Note: the PDK is modified. The flow below ran on ASAP7 with modified .lib files, in which the cells' delays, pin capacitances and power were randomly rescaled. The results are therefore not those of the original ASAP7. The other PDK files (.lef, .gds, wire RC) are unchanged.

## config.mk

```make
export PLATFORM = asap7
export DESIGN_NAME = glitch_sweeper
export DESIGN_NICKNAME = d
export VERILOG_FILES = /design/src/rtl/glitch_sweeper.sv
export SDC_FILE = /design/constraint.sdc
export NUM_CORES = 1
export LEC_CHECK = 0
export BUFFER_PORTS_ARGS = -buffer_cell BUFx4_ASAP7_75t_R
export CAP_MARGIN = 20
export CORE_AREA = 1 1 28.2 28.4
export CORNER = TC
export CTS_CLUSTER_DIAMETER = 50
export DETAILED_ROUTE_END_ITERATION = 8
export DIE_AREA = 0 0 29.2 29.4
export GPL_ROUTABILITY_DRIVEN = 0
export GPL_TIMING_DRIVEN = 0
export HOLD_SLACK_MARGIN = 6.0
export PLACE_DENSITY = 0.43
export SLEW_MARGIN = 10
export SYNTH_ARGS = -nofsm -noshare
export SYNTH_HDL_FRONTEND = slang
export SYNTH_SLANG_ARGS = --single-unit
export TC_NLDM_LIB_FILES = /design/modified/asap7sc7p5t_AO_RVT_TT_nldm_211120.lib /design/modified/asap7sc7p5t_INVBUF_RVT_TT_nldm_220122.lib /design/modified/asap7sc7p5t_OA_RVT_TT_nldm_211120.lib /design/modified/asap7sc7p5t_SIMPLE_RVT_TT_nldm_211120.lib /design/modified/asap7sc7p5t_SEQ_RVT_TT_nldm_220123.lib
export TNS_END_PERCENT = 20
```

## constraint.sdc

```tcl
# times in ps, capacitances in fF
create_clock -name clk -period 850 [get_ports clk]
set_input_delay 42.5 -clock clk [delete_from_list [all_inputs] [get_ports clk]]
set_output_delay 42.5 -clock clk [all_outputs]
set_load 0.5 [all_outputs]
```

## src/rtl/glitch_sweeper.sv

```systemverilog
// Glitch delay sweeper: steps a trigger delay across a configured range, arming
// the trigger/success detectors for a number of attempts at each delay point.
module glitch_sweeper #(
  parameter int unsigned TRIG_TIMEOUT   = 48000000,
  parameter int unsigned SUCCESS_WINDOW = 480000
) (
  input  logic        clk,
  input  logic        rst,
  input  logic        start,
  input  logic        abort,
  input  logic [31:0] delay_min,
  input  logic [31:0] delay_max,
  input  logic [15:0] delay_step,
  input  logic [7:0]  attempts,
  input  logic        trigger,
  input  logic        success,
  output logic [31:0] delay,
  output logic        set_delay,
  output logic        trigger_arm,
  output logic        success_arm,
  output logic        busy,
  output logic        done,
  output logic        found,
  output logic [31:0] found_delay,
  output logic [15:0] miss_count
);

  typedef enum logic [2:0] {IDLE, LOAD, WAIT_TRIG, WAIT_SUCC, NEXT, DONE} state_t;

  localparam logic [31:0] TRIG_LAST = 32'(TRIG_TIMEOUT - 1);
  localparam logic [31:0] SUCC_LAST = 32'(SUCCESS_WINDOW - 1);

  state_t      state_q, state_d;
  logic [31:0] cur_q, cur_d, max_q, max_d, cnt_q, cnt_d;
  logic [15:0] step_q, step_d, miss_q, miss_d;
  logic [7:0]  att_q, att_d, attempt_q, attempt_d, att_last;
  logic [31:0] delay_q, delay_d, found_delay_q, found_delay_d;
  logic        set_delay_q, set_delay_d, trig_arm_q, trig_arm_d;
  logic        succ_arm_q, succ_arm_d, busy_q, busy_d, done_q, done_d;
  logic        found_q, found_d;
  logic [32:0] sum;

  always_comb begin
    state_d       = state_q;
    cur_d         = cur_q;
    max_d         = max_q;
    step_d        = step_q;
    att_d         = att_q;
    attempt_d     = attempt_q;
    cnt_d         = cnt_q;
    miss_d        = miss_q;
    found_d       = found_q;
    found_delay_d = found_delay_q;
    sum           = {1'b0, cur_q} + {17'b0, step_q};
    att_last      = (att_q == 8'd0) ? 8'd0 : att_q - 8'd1;

    case (state_q)
      IDLE, DONE: begin
        if (start) begin
          max_d   = delay_max;
          step_d  = delay_step;
          att_d   = attempts;
          found_d = 1'b0;
          if (delay_min <= delay_max && delay_step != 16'd0) begin
            cur_d         = delay_min;
            attempt_d     = 8'd0;
            miss_d        = 16'd0;
            found_delay_d = 32'd0;
            state_d       = LOAD;
          end else begin
            state_d = DONE;
          end
        end
      end
      LOAD: begin
        cnt_d   = 32'd0;
        state_d = WAIT_TRIG;
      end
      WAIT_TRIG: begin
        // trigger beats a coincident timeout
        if (trigger) begin
          cnt_d   = 32'd0;
          state_d = WAIT_SUCC;
        end else if (cnt_q == TRIG_LAST) begin
          if (miss_q != 16'hFFFF) miss_d = miss_q + 16'd1;
          state_d = NEXT;
        end else begin
          cnt_d = cnt_q + 32'd1;
        end
      end
      WAIT_SUCC: begin
        if (success) begin
          found_d       = 1'b1;
          found_delay_d = cur_q;
          state_d       = DONE;
        end else if (cnt_q == SUCC_LAST) begin
          state_d = NEXT;
        end else begin
          cnt_d = cnt_q + 32'd1;
        end
      end
      NEXT: begin
        if (attempt_q < att_last) begin
          attempt_d = attempt_q + 8'd1;
          state_d   = LOAD;
        end else begin
          attempt_d = 8'd0;
          // 33-bit sum catches wrap past 0xFFFFFFFF
          if (sum[32] || sum[31:0] > max_q) begin
            state_d = DONE;
          end else begin
            cur_d   = sum[31:0];
            state_d = LOAD;
          end
        end
      end
      default: state_d = IDLE;
    endcase

    if (abort) begin
      state_d       = IDLE;
      miss_d        = miss_q;
      found_d       = found_q;
      found_delay_d = found_delay_q;
    end

    set_delay_d = (state_d == LOAD);
    delay_d     = (state_d == LOAD) ? cur_d : delay_q;
    trig_arm_d  = (state_d == WAIT_TRIG);
    succ_arm_d  = (state_d == WAIT_SUCC);
    busy_d      = (state_d == LOAD) || (state_d == WAIT_TRIG) ||
                  (state_d == WAIT_SUCC) || (state_d == NEXT);
    done_d      = (state_d == DONE);
  end

  always_ff @(posedge clk or negedge rst) begin
    if (!rst) begin
      state_q       <= IDLE;
      cur_q         <= '0;
      max_q         <= '0;
      step_q        <= '0;
      att_q         <= '0;
      attempt_q     <= '0;
      cnt_q         <= '0;
      miss_q        <= '0;
      found_q       <= 1'b0;
      found_delay_q <= '0;
      delay_q       <= '0;
      set_delay_q   <= 1'b0;
      trig_arm_q    <= 1'b0;
      succ_arm_q    <= 1'b0;
      busy_q        <= 1'b0;
      done_q        <= 1'b0;
    end else begin
      state_q       <= state_d;
      cur_q         <= cur_d;
      max_q         <= max_d;
      step_q        <= step_d;
      att_q         <= att_d;
      attempt_q     <= attempt_d;
      cnt_q         <= cnt_d;
      miss_q        <= miss_d;
      found_q       <= found_d;
      found_delay_q <= found_delay_d;
      delay_q       <= delay_d;
      set_delay_q   <= set_delay_d;
      trig_arm_q    <= trig_arm_d;
      succ_arm_q    <= succ_arm_d;
      busy_q        <= busy_d;
      done_q        <= done_d;
    end
  end

  assign delay       = delay_q;
  assign set_delay   = set_delay_q;
  assign trigger_arm = trig_arm_q;
  assign success_arm = succ_arm_q;
  assign busy        = busy_q;
  assign done        = done_q;
  assign found       = found_q;
  assign found_delay = found_delay_q;
  assign miss_count  = miss_q;

endmodule

```

## asap7_excerpts/config.mk

```make
# From asap7/config.mk (excerpt)
# The design's config.mk overrides what is set with ?=.
export DONT_USE_CELLS          = *x1p*_ASAP7* *xp*_ASAP7*
export DONT_USE_CELLS          += SDF* ICG*
export IO_PLACER_H             ?= M4
export IO_PLACER_V             ?= M5
export PLACE_DENSITY ?= 0.60
export MIN_ROUTING_LAYER       ?= M2
export MIN_CLK_ROUTING_LAYER   ?= M4
export MAX_ROUTING_LAYER       ?= M7
```

## asap7_excerpts/tech.lef

```lef
# From asap7/lef/asap7_tech_1x_201209.lef (excerpt)
LAYER M2
  TYPE ROUTING ;
  DIRECTION HORIZONTAL ;
  WIDTH 0.018 ;
  PITCH 0.045 0.036 ;
END M2
LAYER M3
  TYPE ROUTING ;
  DIRECTION VERTICAL ;
  PITCH 0.036 ;
  WIDTH 0.018 ;
END M3
LAYER M4
  TYPE ROUTING ;
  DIRECTION HORIZONTAL ;
  PITCH 0.048 ;
  WIDTH 0.024 ;
END M4
LAYER M5
  TYPE ROUTING ;
  DIRECTION VERTICAL ;
  PITCH 0.048 ;
  WIDTH 0.024 ;
END M5
LAYER M6
  TYPE ROUTING ;
  DIRECTION HORIZONTAL ;
  PITCH 0.064 ;
  WIDTH 0.032 ;
END M6
LAYER M7
  TYPE ROUTING ;
  DIRECTION VERTICAL ;
  PITCH 0.064 ;
  WIDTH 0.032 ;
  TYPE ROUTING ;
  DIRECTION VERTICAL ;
END M7
# From asap7/lef/asap7sc7p5t_28_R_1x_220121a.lef (excerpt)
SITE asap7sc7p5t
  CLASS CORE ;
  SIZE 0.054 BY 0.270 ;
END asap7sc7p5t
```

## asap7_excerpts/setRC.tcl

```tcl
# From asap7/setRC.tcl (excerpt)
# kohm/um and fF/um, for estimates until the routed wires are extracted.
set_layer_rc -layer M2 -resistance 4.62311E-02 -capacitance 1.84542E-01
set_layer_rc -layer M3 -resistance 3.63251E-02 -capacitance 1.53955E-01
set_layer_rc -layer M4 -resistance 2.03083E-02 -capacitance 1.89434E-01
set_layer_rc -layer M5 -resistance 1.93005E-02 -capacitance 1.71593E-01
set_layer_rc -layer M6 -resistance 1.18619E-02 -capacitance 1.76146E-01
set_layer_rc -layer M7 -resistance 1.25311E-02 -capacitance 1.47030E-01
set_wire_rc -signal -resistance 3.23151E-02 -capacitance 1.73323E-01
set_wire_rc -clock -resistance 5.13971E-02 -capacitance 1.44549E-01
```

## asap7_excerpts/modified/cells.lib

```liberty
/* Modified .lib (not the original ASAP7 values) */
/* Excerpt of the modified library that the flow read. It holds, for a selection of cell families,
   the type with the most instances after synthesis of run 1. Some cells of the worst setup path
   after layout of run 1 are included. Delay tables are given for some arcs of that path, cut to the
   rows and columns near its slews and loads. Where several tables fit an arc's edges, the slowest
   sets its delay; tables that set no delay on this path are left out. The other tables are samples,
   cut to their first index points. All files have the units and conditions of the first. Everything
   else is left out. */
/* /design/modified/asap7sc7p5t_AO_RVT_TT_nldm_211120.lib (modified) */
library (asap7sc7p5t_AO_RVT_TT_nldm_211120) {
  delay_model : table_lookup;
  capacitive_load_unit (1,ff);
  leakage_power_unit : "1pW";
  time_unit : "1ps";
  voltage_unit : "1V";
  nom_voltage : 0.7;
  lu_table_template (delay_template_7x7_x1) {
    variable_1 : input_net_transition;
    variable_2 : total_output_net_capacitance;
  }
  power_lut_template (power_template_7x7_x1) {
    variable_1 : input_transition_time;
    variable_2 : total_output_net_capacitance;
  }
  cell (AO21x1_ASAP7_75t_R) {
    area : 0.08748;
    leakage_power () {
      value : 149.24;
    }
    pin (Y) {
      direction : output;
      function : "(A1 * A2) + (B)";
      timing () {
        related_pin : "A2";
        timing_sense : positive_unate;
        timing_type : combinational;
        cell_fall (delay_template_7x7_x1) {
          index_1 ("20, 40");
          index_2 ("1.44, 2.88");
          values ( \
            "31.0935, 37.2501", \
            "37.0723, 43.4432" \
          );
        }
      }
      internal_power () {
        related_pin : "B";
        when : "(!A1 * !A2)";
        rise_power (power_template_7x7_x1) {
          index_1 ("5, 10, 20");
          index_2 ("0.72, 1.44, 2.88");
          values ( \
            "0.109158, 0.113536, 0.117121", \
            "0.104665, 0.108796, 0.112512", \
            "0.100263, 0.103744, 0.108434" \
          );
        }
      }
    }
    pin (A1) {
      direction : input;
      capacitance : 0.589387;
    }
    pin (A2) {
      direction : input;
      capacitance : 0.604221;
    }
    pin (B) {
      direction : input;
      capacitance : 0.604981;
    }
  }
}
/* /design/modified/asap7sc7p5t_INVBUF_RVT_TT_nldm_220122.lib (modified) */
library (asap7sc7p5t_INVBUF_RVT_TT_nldm_211120) {
  lu_table_template (delay_template_7x7_x1) {
    variable_1 : input_net_transition;
    variable_2 : total_output_net_capacitance;
  }
  cell (BUFx2_ASAP7_75t_R) {
    area : 0.0729;
    leakage_power () {
      value : 193.725;
    }
    pin (Y) {
      direction : output;
      function : "A";
      timing () {
        related_pin : "A";
        timing_sense : positive_unate;
        timing_type : combinational;
        cell_fall (delay_template_7x7_x1) {
          index_1 ("5, 10, 20, 40, 80, 160");
          index_2 ("2.88, 5.76, 11.52, 23.04, 46.08");
          values ( \
            "16.5686, 20.621, 28.0732, 42.5761, 71.4601", \
            "17.883, 21.9358, 29.3884, 43.918, 72.7854", \
            "20.6507, 24.6519, 32.1831, 46.7054, 75.6273", \
            "25.7346, 29.8034, 37.286, 51.7438, 80.5936", \
            "32.7594, 37.0376, 44.601, 59.1841, 88.0295", \
            "42.5077, 47.0958, 54.8503, 69.4167, 98.4091" \
          );
        }
      }
    }
    pin (A) {
      direction : input;
      capacitance : 0.667849;
    }
  }
  cell (INVx1_ASAP7_75t_R) {
    area : 0.04374;
    leakage_power () {
      value : 73.6687;
    }
    pin (Y) {
      direction : output;
      function : "!A";
      timing () {
        related_pin : "A";
        timing_sense : negative_unate;
        timing_type : combinational;
        cell_rise (delay_template_7x7_x1) {
          index_1 ("5, 10, 20");
          index_2 ("0.72, 1.44, 2.88");
          values ( \
            "6.14736, 8.75871, 13.8622", \
            "7.74243, 10.3382, 15.4085", \
            "10.3179, 13.5891, 18.8365" \
          );
        }
      }
    }
    pin (A) {
      direction : input;
      capacitance : 0.663323;
    }
  }
}
/* /design/modified/asap7sc7p5t_OA_RVT_TT_nldm_211120.lib (modified) */
library (asap7sc7p5t_OA_RVT_TT_nldm_211120) {
  lu_table_template (delay_template_7x7_x1) {
    variable_1 : input_net_transition;
    variable_2 : total_output_net_capacitance;
  }
  cell (OA21x2_ASAP7_75t_R) {
    area : 0.10206;
    leakage_power () {
      value : 120.919;
    }
    pin (Y) {
      direction : output;
      function : "(A1 * B) + (A2 * B)";
      timing () {
        related_pin : "A2";
        timing_sense : positive_unate;
        timing_type : combinational;
        cell_fall (delay_template_7x7_x1) {
          index_1 ("20, 40, 80");
          index_2 ("1.44, 2.88");
          values ( \
            "23.7413, 26.6503", \
            "28.7969, 31.7228", \
            "36.0604, 39.1664" \
          );
        }
      }
    }
    pin (A1) {
      direction : input;
      capacitance : 0.637887;
    }
    pin (A2) {
      direction : input;
      capacitance : 0.672625;
    }
    pin (B) {
      direction : input;
      capacitance : 0.658552;
    }
  }
}
/* /design/modified/asap7sc7p5t_SIMPLE_RVT_TT_nldm_211120.lib (modified) */
library (asap7sc7p5t_SIMPLE_RVT_TT_nldm_211120) {
  lu_table_template (delay_template_7x7_x1) {
    variable_1 : input_net_transition;
    variable_2 : total_output_net_capacitance;
  }
  power_lut_template (power_template_7x7_x1) {
    variable_1 : input_transition_time;
    variable_2 : total_output_net_capacitance;
  }
  cell (AND2x2_ASAP7_75t_R) {
    area : 0.08748;
    leakage_power () {
      value : 157.275;
    }
    pin (Y) {
      direction : output;
      function : "(A * B)";
      timing () {
        related_pin : "B";
        timing_sense : positive_unate;
        timing_type : combinational;
        cell_fall (delay_template_7x7_x1) {
          index_1 ("10, 20");
          index_2 ("1.44, 2.88");
          values ( \
            "15.1095, 17.3809", \
            "17.7919, 20.0486" \
          );
        }
      }
    }
    pin (A) {
      direction : input;
      capacitance : 0.439827;
    }
    pin (B) {
      direction : input;
      capacitance : 0.478953;
    }
  }
  cell (FAx1_ASAP7_75t_R) {
    area : 0.20412;
    pin (CON) {
      direction : output;
      function : "(!A * !B) + (!A * !CI) + (!B * !CI)";
      timing () {
        related_pin : "CI";
        timing_sense : negative_unate;
        timing_type : combinational;
        when : "(A * !B)";
        cell_fall (delay_template_7x7_x1) {
          index_1 ("20, 40, 80");
          index_2 ("0.72, 1.44, 2.88, 5.76");
          values ( \
            "18.6964, 22.9671, 31.3732, 47.7589", \
            "24.1972, 29.3821, 37.7822, 54.3656", \
            "31.6073, 38.3609, 49.5531, 67.896" \
          );
        }
      }
    }
    pin (SN) {
      direction : output;
      function : "(A * B * !CI) + (A * !B * CI) + (!A * B * CI) + (!A * !B * !CI)";
    }
    pin (A) {
      direction : input;
      capacitance : 1.93658;
    }
    pin (B) {
      direction : input;
      capacitance : 2.11651;
    }
    pin (CI) {
      direction : input;
      capacitance : 1.58413;
    }
  }
  cell (MAJx2_ASAP7_75t_R) {
    area : 0.13122;
    leakage_power () {
      value : 279.23;
    }
    pin (Y) {
      direction : output;
      function : "(A * B) + (A * C) + (B * C)";
    }
    pin (A) {
      direction : input;
      capacitance : 0.633475;
    }
    pin (B) {
      direction : input;
      capacitance : 1.19537;
    }
    pin (C) {
      direction : input;
      capacitance : 1.01655;
    }
  }
  cell (NAND2x1_ASAP7_75t_R) {
    area : 0.08748;
    leakage_power () {
      value : 131.379;
    }
    pin (Y) {
      direction : output;
      function : "(!A) + (!B)";
      timing () {
        related_pin : "A";
        timing_sense : negative_unate;
        timing_type : combinational;
        cell_rise (delay_template_7x7_x1) {
          index_1 ("5, 10, 20");
          index_2 ("0.72, 1.44");
          values ( \
            "9.23562, 11.8738", \
            "10.7623, 13.4871", \
            "14.0181, 16.6915" \
          );
        }
      }
    }
    pin (A) {
      direction : input;
      capacitance : 0.930772;
    }
    pin (B) {
      direction : input;
      capacitance : 0.930911;
    }
  }
  cell (NOR2x1_ASAP7_75t_R) {
    area : 0.08748;
    leakage_power () {
      value : 96.0135;
    }
    pin (Y) {
      direction : output;
      function : "(!A * !B)";
      timing () {
        related_pin : "B";
        timing_sense : negative_unate;
        timing_type : combinational;
        cell_rise (delay_template_7x7_x1) {
          index_1 ("40, 80");
          index_2 ("1.44, 2.88, 5.76");
          values ( \
            "15.3104, 20.8955, 29.5855", \
            "19.7685, 27.2256, 38.9016" \
          );
        }
      }
    }
    pin (A) {
      direction : input;
      capacitance : 0.901224;
    }
    pin (B) {
      direction : input;
      capacitance : 0.915462;
    }
  }
  cell (OR3x1_ASAP7_75t_R) {
    area : 0.08748;
    leakage_power () {
      value : 87.92;
    }
    pin (Y) {
      direction : output;
      function : "(A) + (B) + (C)";
    }
    pin (A) {
      direction : input;
      capacitance : 0.757132;
    }
    pin (B) {
      direction : input;
      capacitance : 0.707919;
    }
    pin (C) {
      direction : input;
      capacitance : 0.708285;
    }
  }
  cell (OR5x1_ASAP7_75t_R) {
    area : 0.11664;
    pin (Y) {
      direction : output;
      function : "(A) + (B) + (C) + (D) + (E)";
      timing () {
        related_pin : "B";
        timing_sense : positive_unate;
        timing_type : combinational;
        cell_fall (delay_template_7x7_x1) {
          index_1 ("20, 40, 80");
          index_2 ("1.44, 2.88, 5.76");
          values ( \
            "52.3364, 60.2366, 73.1767", \
            "57.0514, 64.9449, 77.8793", \
            "65.6881, 73.8801, 87.0545" \
          );
        }
      }
    }
    pin (A) {
      direction : input;
      capacitance : 0.661326;
    }
    pin (B) {
      direction : input;
      capacitance : 0.601174;
    }
    pin (C) {
      direction : input;
      capacitance : 0.599048;
    }
    pin (D) {
      direction : input;
      capacitance : 0.599854;
    }
    pin (E) {
      direction : input;
      capacitance : 0.647608;
    }
  }
  cell (TIEHIx1_ASAP7_75t_R) {
    area : 0.04374;
    leakage_power () {
      value : 1.0785;
    }
    pin (H) {
      direction : output;
      function : "1";
    }
  }
  cell (XNOR2x2_ASAP7_75t_R) {
    area : 0.16038;
    leakage_power () {
      value : 238.902;
    }
    pin (Y) {
      direction : output;
      function : "(A * B) + (!A * !B)";
      internal_power () {
        related_pin : "B";
        when : "!A";
        rise_power (power_template_7x7_x1) {
          index_1 ("5, 10, 20");
          index_2 ("1.44, 2.88, 5.76");
          values ( \
            "0.430928, 0.437826, 0.444603", \
            "0.427444, 0.434056, 0.440585", \
            "0.422314, 0.428925, 0.435826" \
          );
        }
      }
    }
    pin (A) {
      direction : input;
      capacitance : 1.20609;
    }
    pin (B) {
      direction : input;
      capacitance : 1.16603;
    }
  }
  cell (XOR2x2_ASAP7_75t_R) {
    area : 0.16038;
    pin (Y) {
      direction : output;
      function : "(A * !B) + (!A * B)";
      timing () {
        related_pin : "B";
        timing_sense : negative_unate;
        timing_type : combinational;
        when : "A";
        cell_fall (delay_template_7x7_x1) {
          index_1 ("40, 80");
          index_2 ("1.44, 2.88, 5.76");
          values ( \
            "33.8978, 36.9484, 42.2248", \
            "38.5366, 41.617, 46.8948" \
          );
        }
      }
    }
    pin (A) {
      direction : input;
      capacitance : 1.14184;
    }
    pin (B) {
      direction : input;
      capacitance : 1.20532;
    }
  }
}
/* /design/modified/asap7sc7p5t_SEQ_RVT_TT_nldm_220123.lib (modified) */
library (asap7sc7p5t_SEQ_RVT_TT_nldm_220123) {
  lu_table_template (delay_template_7x7) {
    variable_1 : input_net_transition;
    variable_2 : total_output_net_capacitance;
  }
  power_lut_template (passive_power_template_7x1) {
    variable_1 : input_transition_time;
  }
  cell (DFFASRHQNx1_ASAP7_75t_R) {
    area : 0.37908;
    leakage_power () {
      value : 300.097;
    }
    pin (QN) {
      direction : output;
      function : "IQN";
      timing () {
        related_pin : "CLK";
        timing_sense : non_unate;
        timing_type : rising_edge;
        cell_fall (delay_template_7x7) {
          index_1 ("10, 20");
          index_2 ("5.76, 11.52");
          values ( \
            "59.3096, 74.8757", \
            "61.7311, 77.2985" \
          );
        }
      }
    }
    pin (CLK) {
      direction : input;
      capacitance : 0.50456;
      internal_power () {
        when : "(!D * !RESETN * !SETN * !QN)";
        rise_power (passive_power_template_7x1) {
          index_1 ("5, 10");
          values ( \
            "0.371149, 0.36711" \
          );
        }
      }
    }
    pin (D) {
      direction : input;
      capacitance : 0.61223;
    }
    pin (RESETN) {
      direction : input;
      capacitance : 0.806371;
    }
    pin (SETN) {
      direction : input;
      capacitance : 1.1766;
    }
    ff (IQN,IQNN) {
      clear : "!SETN";
      clocked_on : "CLK";
      next_state : "!D";
      preset : "!RESETN";
    }
  }
}
```

# results with the modified .lib
# --- Use of the excerpt's cells after synthesis of run 1 ---
synth_cell_usage:
  columns: ["lib_cell", "n", "total_area_um2"]
  rows:
  - ["DFFASRHQNx1", 217, 82.260]
  - ["INVx1", 210, 9.185]
  - ["AO21x1", 133, 11.635]
  - ["NOR2x1", 88, 7.698]
  - ["AND2x2", 75, 6.561]
  - ["BUFx2", 71, 5.176]
  - ["OA21x2", 70, 7.144]
  - ["NAND2x1", 60, 5.249]
  - ["XNOR2x2", 58, 9.302]
  - ["OR3x1", 49, 4.287]
  - ["XOR2x2", 40, 6.415]
  - ["MAJx2", 20, 2.624]
  - ["OR5x1", 12, 1.400]
  - ["FAx1", 1, 0.204]
  - ["TIEHIx1", 1, 0.044]
  - ["types not in the excerpt (31)", 424, 52.575]
  - ["total", 1529, 211.760]

# --- Cell delays on the worst setup path of the routed design of run 1 ---
# With extracted wires. A load is pins plus wire; the timer also models wire resistance, so a delay can differ from the table's value at that load.
layout_path_start:
  path_type: "register to register"
  launch_clock_arrival_ps: 65.4
layout_path_arcs:
  columns: ["lib_cell", "pins", "edge_in_out", "wire_delay_in_ps", "input_transition_ps", "output_load_fF", "cell_delay_ps", "t_out_ps"]
  rows:
  - ["DFFASRHQNx1", "CLK to QN", "rise to fall", 0.0, 13.2, 7.02, 62.7, 128.1]
  - ["NOR2x1", "B to Y", "fall to rise", 1.7, 49.2, 1.65, 17.2, 147.0]
  - ["FAx1", "CI to CON", "rise to fall", 0.1, 21.2, 2.43, 29.1, 176.1]
  - ["MAJx2", "C to Y", "fall to fall", 0.2, 43.5, 1.94, 38.3, 214.6]
  - ["OA211x2", "A2 to Y", "fall to fall", 0.3, 14.7, 5.40, 36.2, 251.0]
  - ["OR4x1", "B to Y", "fall to fall", 1.1, 25.6, 2.73, 53.0, 305.1]
  - ["AO21x1", "A1 to Y", "fall to fall", 0.4, 31.3, 4.13, 46.8, 352.3]
  - ["AO21x1", "A1 to Y", "fall to fall", 1.1, 40.4, 1.48, 39.2, 392.7]
  - ["OR4x1", "C to Y", "fall to fall", 0.1, 18.4, 4.43, 59.7, 452.5]
  - ["AOI21x1", "A2 to Y", "fall to rise", 1.1, 45.6, 4.42, 41.4, 495.0]
  - ["XOR2x2", "B to Y", "rise to fall", 0.3, 58.4, 1.46, 36.0, 531.3]
  - ["AND2x2", "B to Y", "fall to fall", 0.1, 12.7, 0.80, 14.8, 546.2]
  - ["AO221x1", "B1 to Y", "fall to fall", 0.1, 5.7, 3.28, 44.5, 590.8]
  - ["OR5x1", "B to Y", "fall to fall", 0.7, 35.5, 2.85, 63.5, 655.0]
  - ["AO21x1", "A2 to Y", "fall to fall", 0.5, 35.1, 1.59, 36.2, 691.8]
  - ["BUFx2", "A to Y", "fall to fall", 0.1, 19.2, 12.08, 30.8, 722.7]
  - ["BUFx2", "A to Y", "fall to fall", 1.7, 38.5, 15.90, 40.0, 764.5]
  - ["BUFx2", "A to Y", "fall to fall", 5.7, 51.8, 8.90, 34.6, 804.9]
  - ["OA21x2", "A2 to Y", "fall to fall", 3.2, 31.1, 0.74, 25.1, 833.2]
layout_capture:
  arrival_time_ps: 833.3
  required_ps: 910.1
  path_slack_ps: 76.8

# results with the modified .lib
==> run summary, run 1 <==
Post-synth top area share -> 38.8%
Cell taking the most area after synthesis -> DFFASRHQNx1_ASAP7_75t_R
Synthesis warning total -> 1
Maximum number of pins on one net before global-route repair -> 66
Post-synthesis average cell area -> 0.138 um2
Global-route wire length before repair -> 9.00 mm
Maximum ir drop on the vdd rail -> 0.00216 V
Final standard cell utilization of the core -> 34.6%
Cell area after layout -> 256 um2
Crit path launch type -> flop
Pins over their slew limit -> 0
Setup bufs post-CTS -> 0
Post-detailed-route count of antenna-violating nets -> 0
Worst Setup Path Type -> reg2reg
Total length of routed M3 wires -> 3.06 mm
CTS clock-pin slew for the worst setup and hold paths -> 15 ps
Total of endpoints with negative setup slack in the final report -> 0
HPWL after detailed placement -> 4.86 mm
Main combinational cell family by area after synthesis -> compound AO/OA/AOI/OAI gates
Worst Clk Skew -> 8.46 ps
Setup Total Neg Slack -> 0 ps
Ratio of cells with drive above 1 in the final layout -> 35.4%
Via count -> 16400
Worst-case headroom to the max-slew limit -> 46.6%
Syn Std Cell Area -> 212 um2
Via count of the first global-routing pass -> 14600
Slew at the pin closest to its max-slew limit -> 171 ps
Power density over cell area -> 7590 nW/um2
Number of nets in the finished design -> 2078
Area growth from synthesis to layout -> 21.1%
Max H-tree Level -> 1
First-pass iteration count of the detailed router -> 4
Count of buffers inserted at the top-level ports -> 178
All-layer global routing usage -> 8.43%
Vert. Die Dim -> 29.4 um
#FFs+latches synth -> 217
GR Overflow Total -> 0
Routed length on M4 -> 331 um
Endpoint class of the critical path -> flop
Top routing layer used -> M5
Residual DRC count -> 0
Source-to-sink clock delay at the later pin of the worst-skew pair -> 69 ps
Largest cells by area after synthesis -> DFFASRHQNx1_ASAP7_75t_R, AO21x1_ASAP7_75t_R, XNOR2x2_ASAP7_75t_R
Cell area reported after detailed placement -> 248 um2
Vias/cell -> 7.30
Die Span X -> 29.2 um
Sinks on the clock net -> 217
Number of maximum-capacitance constraint violations -> 0
Result of the run -> finished clean
Final cell count without fillers -> 2243
CTS tree -> done
Starting density of the core -> 28.6%
Die area -> 858 um2
Largest fanout on the critical path -> 10
Number of antenna repair diodes -> 0
Worst endpoint required time -> 910 ps
Number of cells produced by synthesis -> 1529
Number of library cell types mapped by synthesis -> 46
Synth Flop Type -> DFFASRHQNx1_ASAP7_75t_R
Total instance count after detailed placement -> 2179
Arrival time of the worst setup path -> 833 ps
Wire length on M2 -> 2.64 mm
CTS-repair resized insts -> 0
Overall power consumption -> 1.95 mW
Drt total wl -> 6.20 mm
CORE AREA -> 741 um2
I/O pins -> 180
Min setup slack post-route -> 76.8 ps
Clock tree root driver cell -> BUFx8_ASAP7_75t_R
Arithmetic-cell share of the synthesized area counting full adders, half adders and majority gates -> 1.34%
Ratio of final minimum period to clock period -> 91.0%
Initial drt markers -> 344
Final-report hold violation count -> 0
Routed len/inst -> 2.76 um
Synth async-reset ratio -> 100%
RSZ-0062 raised after global routing -> false
Total CTS buffers -> 14
Period minus WS final -> 773 ps
Class of the worst hold path -> in2reg
Sequential-to-total area share from yosys stat -> 38.8%
Hold_ws -> 8.59 ps
XOR/XNOR share of the synthesized area -> 7.42%
Core Rows -> 101
Standby leakage power -> 211 nW
Simple-gate share of the synthesized area -> 19.1%
Share of the synthesized area in compound gates (AO/OA/AOI/OAI) -> 26.3%
CTS Buffer Depth -> 3
Maximum clock frequency -> 1.29 GHz
Pre-CTS WS -> 84.0 ps
## timing repair
| item | in CTS | in global routing |
|---|---|---|
| endpoints found under the hold margin | 75 | 7 |
| setup endpoints to repair | 0 | 0 |
| hold buffers | 34 | 7 |
## report_power, final
group	leakage (nW)	internal, mW	switching (mW)
clock network	11.5	0.0985	0.125
logic	164	0.526	0.524
registers	35.8	0.546	0.126
total	211	1.17	0.775
## logic make-up after synthesis
| family | count (synthesis) |
|---|---|
| other cells | 1 |
| buf+inv | 285 |
| simple gates | 438 |
| compound gates | 469 |
| fa+ha+maj | 21 |
| xor+xnor | 98 |
| flops | 217 |
## worst max-delay path: stages (launching register included)
cell and delay (ps):
DFFASRHQNx1_ASAP7_75t_R 63, NOR2x1_ASAP7_75t_R 17, FAx1_ASAP7_75t_R 29, MAJx2_ASAP7_75t_R 38
OA211x2_ASAP7_75t_R 36, OR4x1_ASAP7_75t_R 53, AO21x1_ASAP7_75t_R 47, AO21x1_ASAP7_75t_R 39
OR4x1_ASAP7_75t_R 60, AOI21x1_ASAP7_75t_R 41, XOR2x2_ASAP7_75t_R 36, AND2x2_ASAP7_75t_R 15
AO221x1_ASAP7_75t_R 45, OR5x1_ASAP7_75t_R 63, AO21x1_ASAP7_75t_R 36, BUFx2_ASAP7_75t_R 31
BUFx2_ASAP7_75t_R 40, BUFx2_ASAP7_75t_R 35, OA21x2_ASAP7_75t_R 25
## area by class of cell
type,count,area [um2]
Clock buffer,18,4.93
Fill cell,3707,484
Buffer,74,5.50
Tie cell,217,9.49
Timing Repair Buffer,222,22.5
Tap cell,253,7.38
Inverter,211,9.26
Clock inverter,5,0.423
Multi-Input combinational cell,1026,115
Sequential cell,217,82.3
## cell usage in the layout (no fill, tap or decap), types with 58 or more instances in the layout
cell type / instances
DFFASRHQNx1_ASAP7_75t_R: 217
TIEHIx1_ASAP7_75t_R: 217
INVx1_ASAP7_75t_R: 210
BUFx4_ASAP7_75t_R: 177
AO21x1_ASAP7_75t_R: 133
BUFx2_ASAP7_75t_R: 112
NOR2x1_ASAP7_75t_R: 88
AND2x2_ASAP7_75t_R: 75
OA21x2_ASAP7_75t_R: 70
NAND2x1_ASAP7_75t_R: 60
XNOR2x2_ASAP7_75t_R: 58
## cells in the mapped netlist (38+ instances only)
cell type,n
DFFASRHQNx1_ASAP7_75t_R,217
INVx1_ASAP7_75t_R,210
AO21x1_ASAP7_75t_R,133
NOR2x1_ASAP7_75t_R,88
AND2x2_ASAP7_75t_R,75
BUFx2_ASAP7_75t_R,71
OA21x2_ASAP7_75t_R,70
NAND2x1_ASAP7_75t_R,60
XNOR2x2_ASAP7_75t_R,58
OR3x1_ASAP7_75t_R,49
OAI21x1_ASAP7_75t_R,46
OR2x2_ASAP7_75t_R,44
XOR2x2_ASAP7_75t_R,40
AND3x1_ASAP7_75t_R,39
OAI22x1_ASAP7_75t_R,38
## state kept, by name, indices dropped and copies added (netlist names)
name / count
found_delay: 32
state_q: 3
att_q: 8
max_q: 32
found: 1
trigger_arm: 1
step_q: 16
done: 1
set_delay: 1
cnt_q: 32
busy: 1
miss_count: 16
success_arm: 1
attempt_q: 8
delay: 32
cur_q: 32
## final timing paths
kind	startpoint	end	slack [ps]	cells after the start
setup / recovery	cur_q[0]	delay[5]	77	18
hold / removal	delay_step[4]	step_q[4]	9	2
setup reg to reg	cur_q[0]	delay[5]	77	18
hold reg to reg	found_delay[17]	found_delay[17]	42	1
max in group asynchronous	rst	att_q[6]	746	5
min in group asynchronous	rst	delay[8]	14	4
## layer usage
metal,up-vias,global-route usage [%]
M7,-,0
M6,0,0
M5,0,1.44
M4,144,1.43
M3,712,17.4
M2,9527,20.6
M1,6001,-
Power figures use the tool's default switching activity.
==> run 2: changes to the inputs <==
--- a/config.mk
+++ b/config.mk
@@ -15,7 +15,7 @@
 export GPL_ROUTABILITY_DRIVEN = 0
 export GPL_TIMING_DRIVEN = 0
 export HOLD_SLACK_MARGIN = 6.0
-export PLACE_DENSITY = 0.43
+export PLACE_DENSITY = 0.47
 export SLEW_MARGIN = 10
 export SYNTH_ARGS = -nofsm -noshare
 export SYNTH_HDL_FRONTEND = slang
# results with the modified .lib
==> run 2 against run 1 <==
  * First-iteration DRC count grew 4.9%
  * Clock-buffer cell count is the same
  * Wire length fell by 0.89%
  * Register-to-register slack better by 2 ps
  * Power barely moved
  * Sequential cell count did not move
  * Non-clock buffer count shrank 6
  * Setup slack improved by 2.4 ps
  * Worst hold slack got worse by 0.48 ps
  * Core utilization about the same
  * Clock power barely moved
==> run summary, run 2 (synthesized netlist as in run 1, its figures left out) <==
Drt total wl -> 6.15 mm
Arrival time of the worst setup path -> 830 ps
Core Rows -> 101
Count of buffers inserted at the top-level ports -> 178
Maximum number of pins on one net before global-route repair -> 74
Vias/cell -> 7.38
Pins over their slew limit -> 0
Die Span X -> 29.2 um
Vert. Die Dim -> 29.4 um
Result of the run -> finished clean
CORE AREA -> 741 um2
Largest fanout on the critical path -> 10
Class of the worst hold path -> in2reg
Standby leakage power -> 211 nW
Initial drt markers -> 361
Worst Clk Skew -> 9.55 ps
Total CTS buffers -> 14
Worst endpoint required time -> 910 ps
Crit path launch type -> flop
Residual DRC count -> 0
Number of maximum-capacitance constraint violations -> 0
Setup Total Neg Slack -> 0 ps
Worst Setup Path Type -> reg2reg
Ratio of final minimum period to clock period -> 90.7%
Source-to-sink clock delay at the later pin of the worst-skew pair -> 70 ps
CTS clock-pin slew for the worst setup and hold paths -> 16 ps
Total of endpoints with negative setup slack in the final report -> 0
GR Overflow Total -> 0
CTS Buffer Depth -> 3
Global-route wire length before repair -> 8.93 mm
RSZ-0062 raised after global routing -> false
Via count of the first global-routing pass -> 14600
Die area -> 858 um2
CTS-repair resized insts -> 0
Endpoint class of the critical path -> flop
Slew at the pin closest to its max-slew limit -> 188 ps
Area growth from synthesis to layout -> 21.0%
Final-report hold violation count -> 0
Maximum ir drop on the vdd rail -> 0.00255 V
CTS tree -> done
First-pass iteration count of the detailed router -> 4
All-layer global routing usage -> 8.33%
Ratio of cells with drive above 1 in the final layout -> 35.2%
HPWL after detailed placement -> 4.81 mm
Maximum clock frequency -> 1.30 GHz
Post-detailed-route count of antenna-violating nets -> 0
Number of nets in the finished design -> 2072
Via count -> 16500
Power density over cell area -> 7590 nW/um2
Most frequent cells in the layout -> DFFASRHQNx1_ASAP7_75t_R, TIEHIx1_ASAP7_75t_R, INVx1_ASAP7_75t_R
Period minus WS final -> 771 ps
Routed len/inst -> 2.75 um
Final standard cell utilization of the core -> 34.6%
Starting density of the core -> 28.6%
I/O pins -> 180
Number of antenna repair diodes -> 0
Sinks on the clock net -> 217
Worst-case headroom to the max-slew limit -> 41.2%
Clock tree root driver cell -> BUFx8_ASAP7_75t_R
Max H-tree Level -> 1
run 2: cell types whose count changed in the layout (fill, tap and decap cells not counted):
cell,previous run,this run
BUFx2_ASAP7_75t_R,112,106
CKINVDCx5p33_ASAP7_75t_R,0,1
INVx5_ASAP7_75t_R,1,2
INVx4_ASAP7_75t_R,2,0
INVx1_ASAP7_75t_R,210,211
run 2: metal layers:
layer	track usage [%]	vias up	routed length [um]
M6	0	0	0
M2	20.0	9572	2550
M7	0	-	0
M1	-	5990	-
M3	17.0	792	2990
M5	1.97	0	231
M4	1.54	159	373
run 2: report_power, final:
part / total [mW] / switching (mW) / internal, mW
clock: 0.225 / 0.126 / 0.0993
combinational: 1.05 / 0.523 / 0.526
sequential: 0.671 / 0.125 / 0.546
total: 1.95 / 0.774 / 1.17
run 2: what timing repair did:
item / in CTS / in global routing
hold buffers: 35 / 0
setup buffers: 0 / 0
endpoints found under the hold margin: 102 / 0
run 2: final timing paths:
check                                from             end  slack (ps)  cells after the start
max                              cur_q[0]       delay[14]          79                     17
min                         delay_max[27]       max_q[27]           8                      2
max reg2reg                      cur_q[0]       delay[14]          79                     17
min reg2reg                found_delay[8]  found_delay[8]          42                      1
max in group asynchronous             rst        cnt_q[9]         746                      5
min in group asynchronous             rst       delay[13]          13                      4
run 2: layout make-up:
class | instances | area, um2
clock buffer | 18 | 4.93
buffer | 74 | 5.50
inverter | 211 | 9.26
multi-input combinational | 1026 | 115
sequential | 217 | 82.3
fill | 3706 | 484
clock inverter | 6 | 0.714
tap | 253 | 7.38
timing repair buffer | 216 | 22.1
tie | 217 | 9.49
run 2: worst max-delay path: stages (launching register included):
cell and delay [ps]:
DFFASRHQNx1_ASAP7_75t_R 63, NOR2x1_ASAP7_75t_R 17, FAx1_ASAP7_75t_R 28, MAJx2_ASAP7_75t_R 38, OA211x2_ASAP7_75t_R 36, OR4x1_ASAP7_75t_R 53, AO21x1_ASAP7_75t_R 47, AO21x1_ASAP7_75t_R 39
OR4x1_ASAP7_75t_R 59, AOI21x1_ASAP7_75t_R 42, XOR2x2_ASAP7_75t_R 37, AND2x2_ASAP7_75t_R 15, AO221x1_ASAP7_75t_R 45, OR4x1_ASAP7_75t_R 68, AO31x2_ASAP7_75t_R 53, BUFx3_ASAP7_75t_R 32
AO222x2_ASAP7_75t_R 55, OA21x2_ASAP7_75t_R 22
run 2: per-stage QoR:
step	area [um2]	power, mW	setup slack (ps)	std cells	hold WS, ps
final	256	1.95	79.2	2238	8.11
after global routing	256	2.02	59.7	2238	6.00
after CTS	256	1.96	86.0	2238	6.07
after detailed placement	248	1.73	92.1	2179	41.8
after global placement	247	1.72	92.0	2176	42.3
after floorplan	221	1.51	162	1745	27.3
==> run 3: changes to the inputs <==
==> constraint.sdc (replaced) <==
# times in ps, capacitances in fF
create_clock -name clk -period 850 [get_ports clk]
set_input_delay 170 -clock clk [delete_from_list [all_inputs] [get_ports clk]]
set_output_delay 170 -clock clk [all_outputs]
set_load 0.5 [all_outputs]
# results with the modified .lib
==> run 3 against run 2 <==
  * Clock-buffer cell count did not move
  * Non-clock buffer count shrank 35
  * Core utilization shrank 0.34 points
  * Wire length is essentially flat
  * Sequential share of layout area increased by 0.32 points
  * Clock power hardly changed
  * First-iteration DRC count is 7.2% higher
  * Fmax rose by 0.62%
  * Global-route usage about the same
  * Power decreased by 0.13%
  * Sequential power barely moved
  * Die area unchanged
  * Highest routed layer unchanged
==> run summary, run 3 (synthesized netlist as in run 1, its figures left out) <==
Result of the run -> finished clean
Maximum ir drop on the vdd rail -> 0.00255 V
Clock tree root driver cell -> BUFx8_ASAP7_75t_R
Number of nets in the finished design -> 2037
Count of hold buffers inserted by post-cts repair -> 0
Overall power consumption -> 1.94 mW
Worst Setup Path Type -> reg2reg
Area growth from synthesis to layout -> 19.8%
CP max stage cell -> OR4x1_ASAP7_75t_R
Slew at the pin closest to its max-slew limit -> 192 ps
CTS Buffer Depth -> 3
Setup Total Neg Slack -> 0 ps
Period minus WS final -> 766 ps
Ratio of cells with drive above 1 in the final layout -> 34.1%
Most common cell on crit path -> OR4x1_ASAP7_75t_R
Maximum clock frequency -> 1.31 GHz
Standby leakage power -> 207 nW
Starting density of the core -> 28.6%
Source-to-sink clock delay at the later pin of the worst-skew pair -> 70 ps
Number of antenna repair diodes -> 0
Crit path launch type -> flop
Routed len/inst -> 2.79 um
GR Overflow Total -> 0
Most frequent cells in the layout -> DFFASRHQNx1_ASAP7_75t_R, TIEHIx1_ASAP7_75t_R, INVx1_ASAP7_75t_R
Initial drt markers -> 387
Worst endpoint required time -> 910 ps
CTS clock-pin slew for the worst setup and hold paths -> 15 ps
Residual DRC count -> 0
Worst-case headroom to the max-slew limit -> 39.9%
Largest fanout on the critical path -> 10
I/O pins -> 180
Die Span X -> 29.2 um
CTS-repair resized insts -> 0
Power density over cell area -> 7660 nW/um2
All-layer global routing usage -> 8.29%
Critical-path cell list -> NOR2x1 > FAx1 > MAJx2 > OA211x2 > OR4x1 > AO21x1 > AO21x1 > OR4x1 > AOI21x1 > XOR2x2 > AND2x2 > AO221x1 > OR4x1 > AO31x2 > BUFx3 > AO222x2 > OA21x2
Cell area after layout -> 254 um2
RSZ-0062 raised after global routing -> false
Fill cell total of the finished layout -> 3679
Count of buffers inserted at the top-level ports -> 178
CORE AREA -> 741 um2
Setup bufs post-CTS -> 0
Via count of the first global-routing pass -> 14500
Total of endpoints with negative setup slack in the final report -> 0
Cell area reported after detailed placement -> 248 um2
Via count -> 16400
Drt total wl -> 6.14 mm
HPWL after detailed placement -> 4.81 mm
Sequential cell area -> 82.3 um2
Ratio of final minimum period to clock period -> 90.1%
Vias/cell -> 7.44
Total CTS buffers -> 14
Max H-tree Level -> 1
CTS tree -> done
Total instance count after detailed placement -> 2179
Final cell count without fillers -> 2203
Final-report hold violation count -> 0
Worst Clk Skew -> 9.18 ps
Class of the worst hold path -> reg2reg
Core Rows -> 101
Vert. Die Dim -> 29.4 um
Sinks on the clock net -> 217
Post-detailed-route count of antenna-violating nets -> 0
Pre-CTS WS -> 75.6 ps
Pins over their slew limit -> 0
Slowest Stage Delay on Critical Path -> 68 ps
Endpoint class of the critical path -> flop
Arrival time of the worst setup path -> 826 ps
Min setup slack post-route -> 84.0 ps
Die area -> 858 um2
Maximum number of pins on one net before global-route repair -> 74
Number of maximum-capacitance constraint violations -> 0
Area of the multi-input gates -> 115 um2
Global-route wire length before repair -> 8.87 mm
First-pass iteration count of the detailed router -> 4
-- run 3: changes by cell type in the layout (fill, tap and decap cells not counted), sizes merged --
| cell | delta |
|---|---|
| BUF | -35 |
-- run 3: worst paths after layout --
| path | startpoint | to | slack, ps | cells past startpoint |
|---|---|---|---|---|
| max | cur_q[0] | delay[14] | 84 | 17 |
| min in group asynchronous | rst | delay[8] | 95 | 1 |
| max reg2reg | cur_q[0] | delay[14] | 84 | 17 |
| min | found_delay[13] | found_delay[13] | 42 | 1 |
| min reg2reg | found_delay[13] | found_delay[13] | 42 | 1 |
| max in group asynchronous | rst | cnt_q[9] | 627 | 3 |
-- run 3: area by class of cell --
cell class,instances,share of cell area (%)
Tap cell,253,2.91
Tie cell,217,3.74
Timing Repair Buffer,181,7.69
Inverter,211,3.65
Clock buffer,18,1.94
Sequential cell,217,32.4
Buffer,74,2.17
Multi-Input combinational cell,1026,45.2
Clock inverter,6,0.282
-- run 3: critical path, delay by kind of cell, from the launching register on --
family                     cells  cell delay, ps
AOI/OAI and AO/OA              8             338
and+or+nand+nor                5             213
adders and majority gates      2              66
DFF                            1              63
xor gates and xnor gates       1              37
buffers and inverters          1              32
-- run 3: per-stage QoR --
| step | hold WS [ps] | utilization [%] |
|---|---|---|
| after floorplan | 40.9 | - |
| after global placement | 42.3 | 33.3 |
| after detailed placement | 42.7 | 33.5 |
| after CTS | 42.4 | 34.3 |
| after global routing | 43.3 | 34.3 |
| final | 42.0 | 34.3 |
-- run 3: power by group --
group	total [mW]	switching (mW)	leakage, nW	internal (mW)
Combinational	1.05	0.522	160	0.524
Sequential	0.671	0.125	35.8	0.546
Clock	0.225	0.126	11.7	0.0993
-- run 3: metal layers --
| layer | wire length, um | GRT usage, % | vias up |
|---|---|---|---|
| M1 | - | - | 5920 |
| M2 | 2520 | 19.8 | 9490 |
| M3 | 2980 | 16.9 | 821 |
| M4 | 404 | 1.66 | 155 |
| M5 | 234 | 1.99 | 0 |
| M6 | 0 | 0 | 0 |
| M7 | 0 | 0 | - |
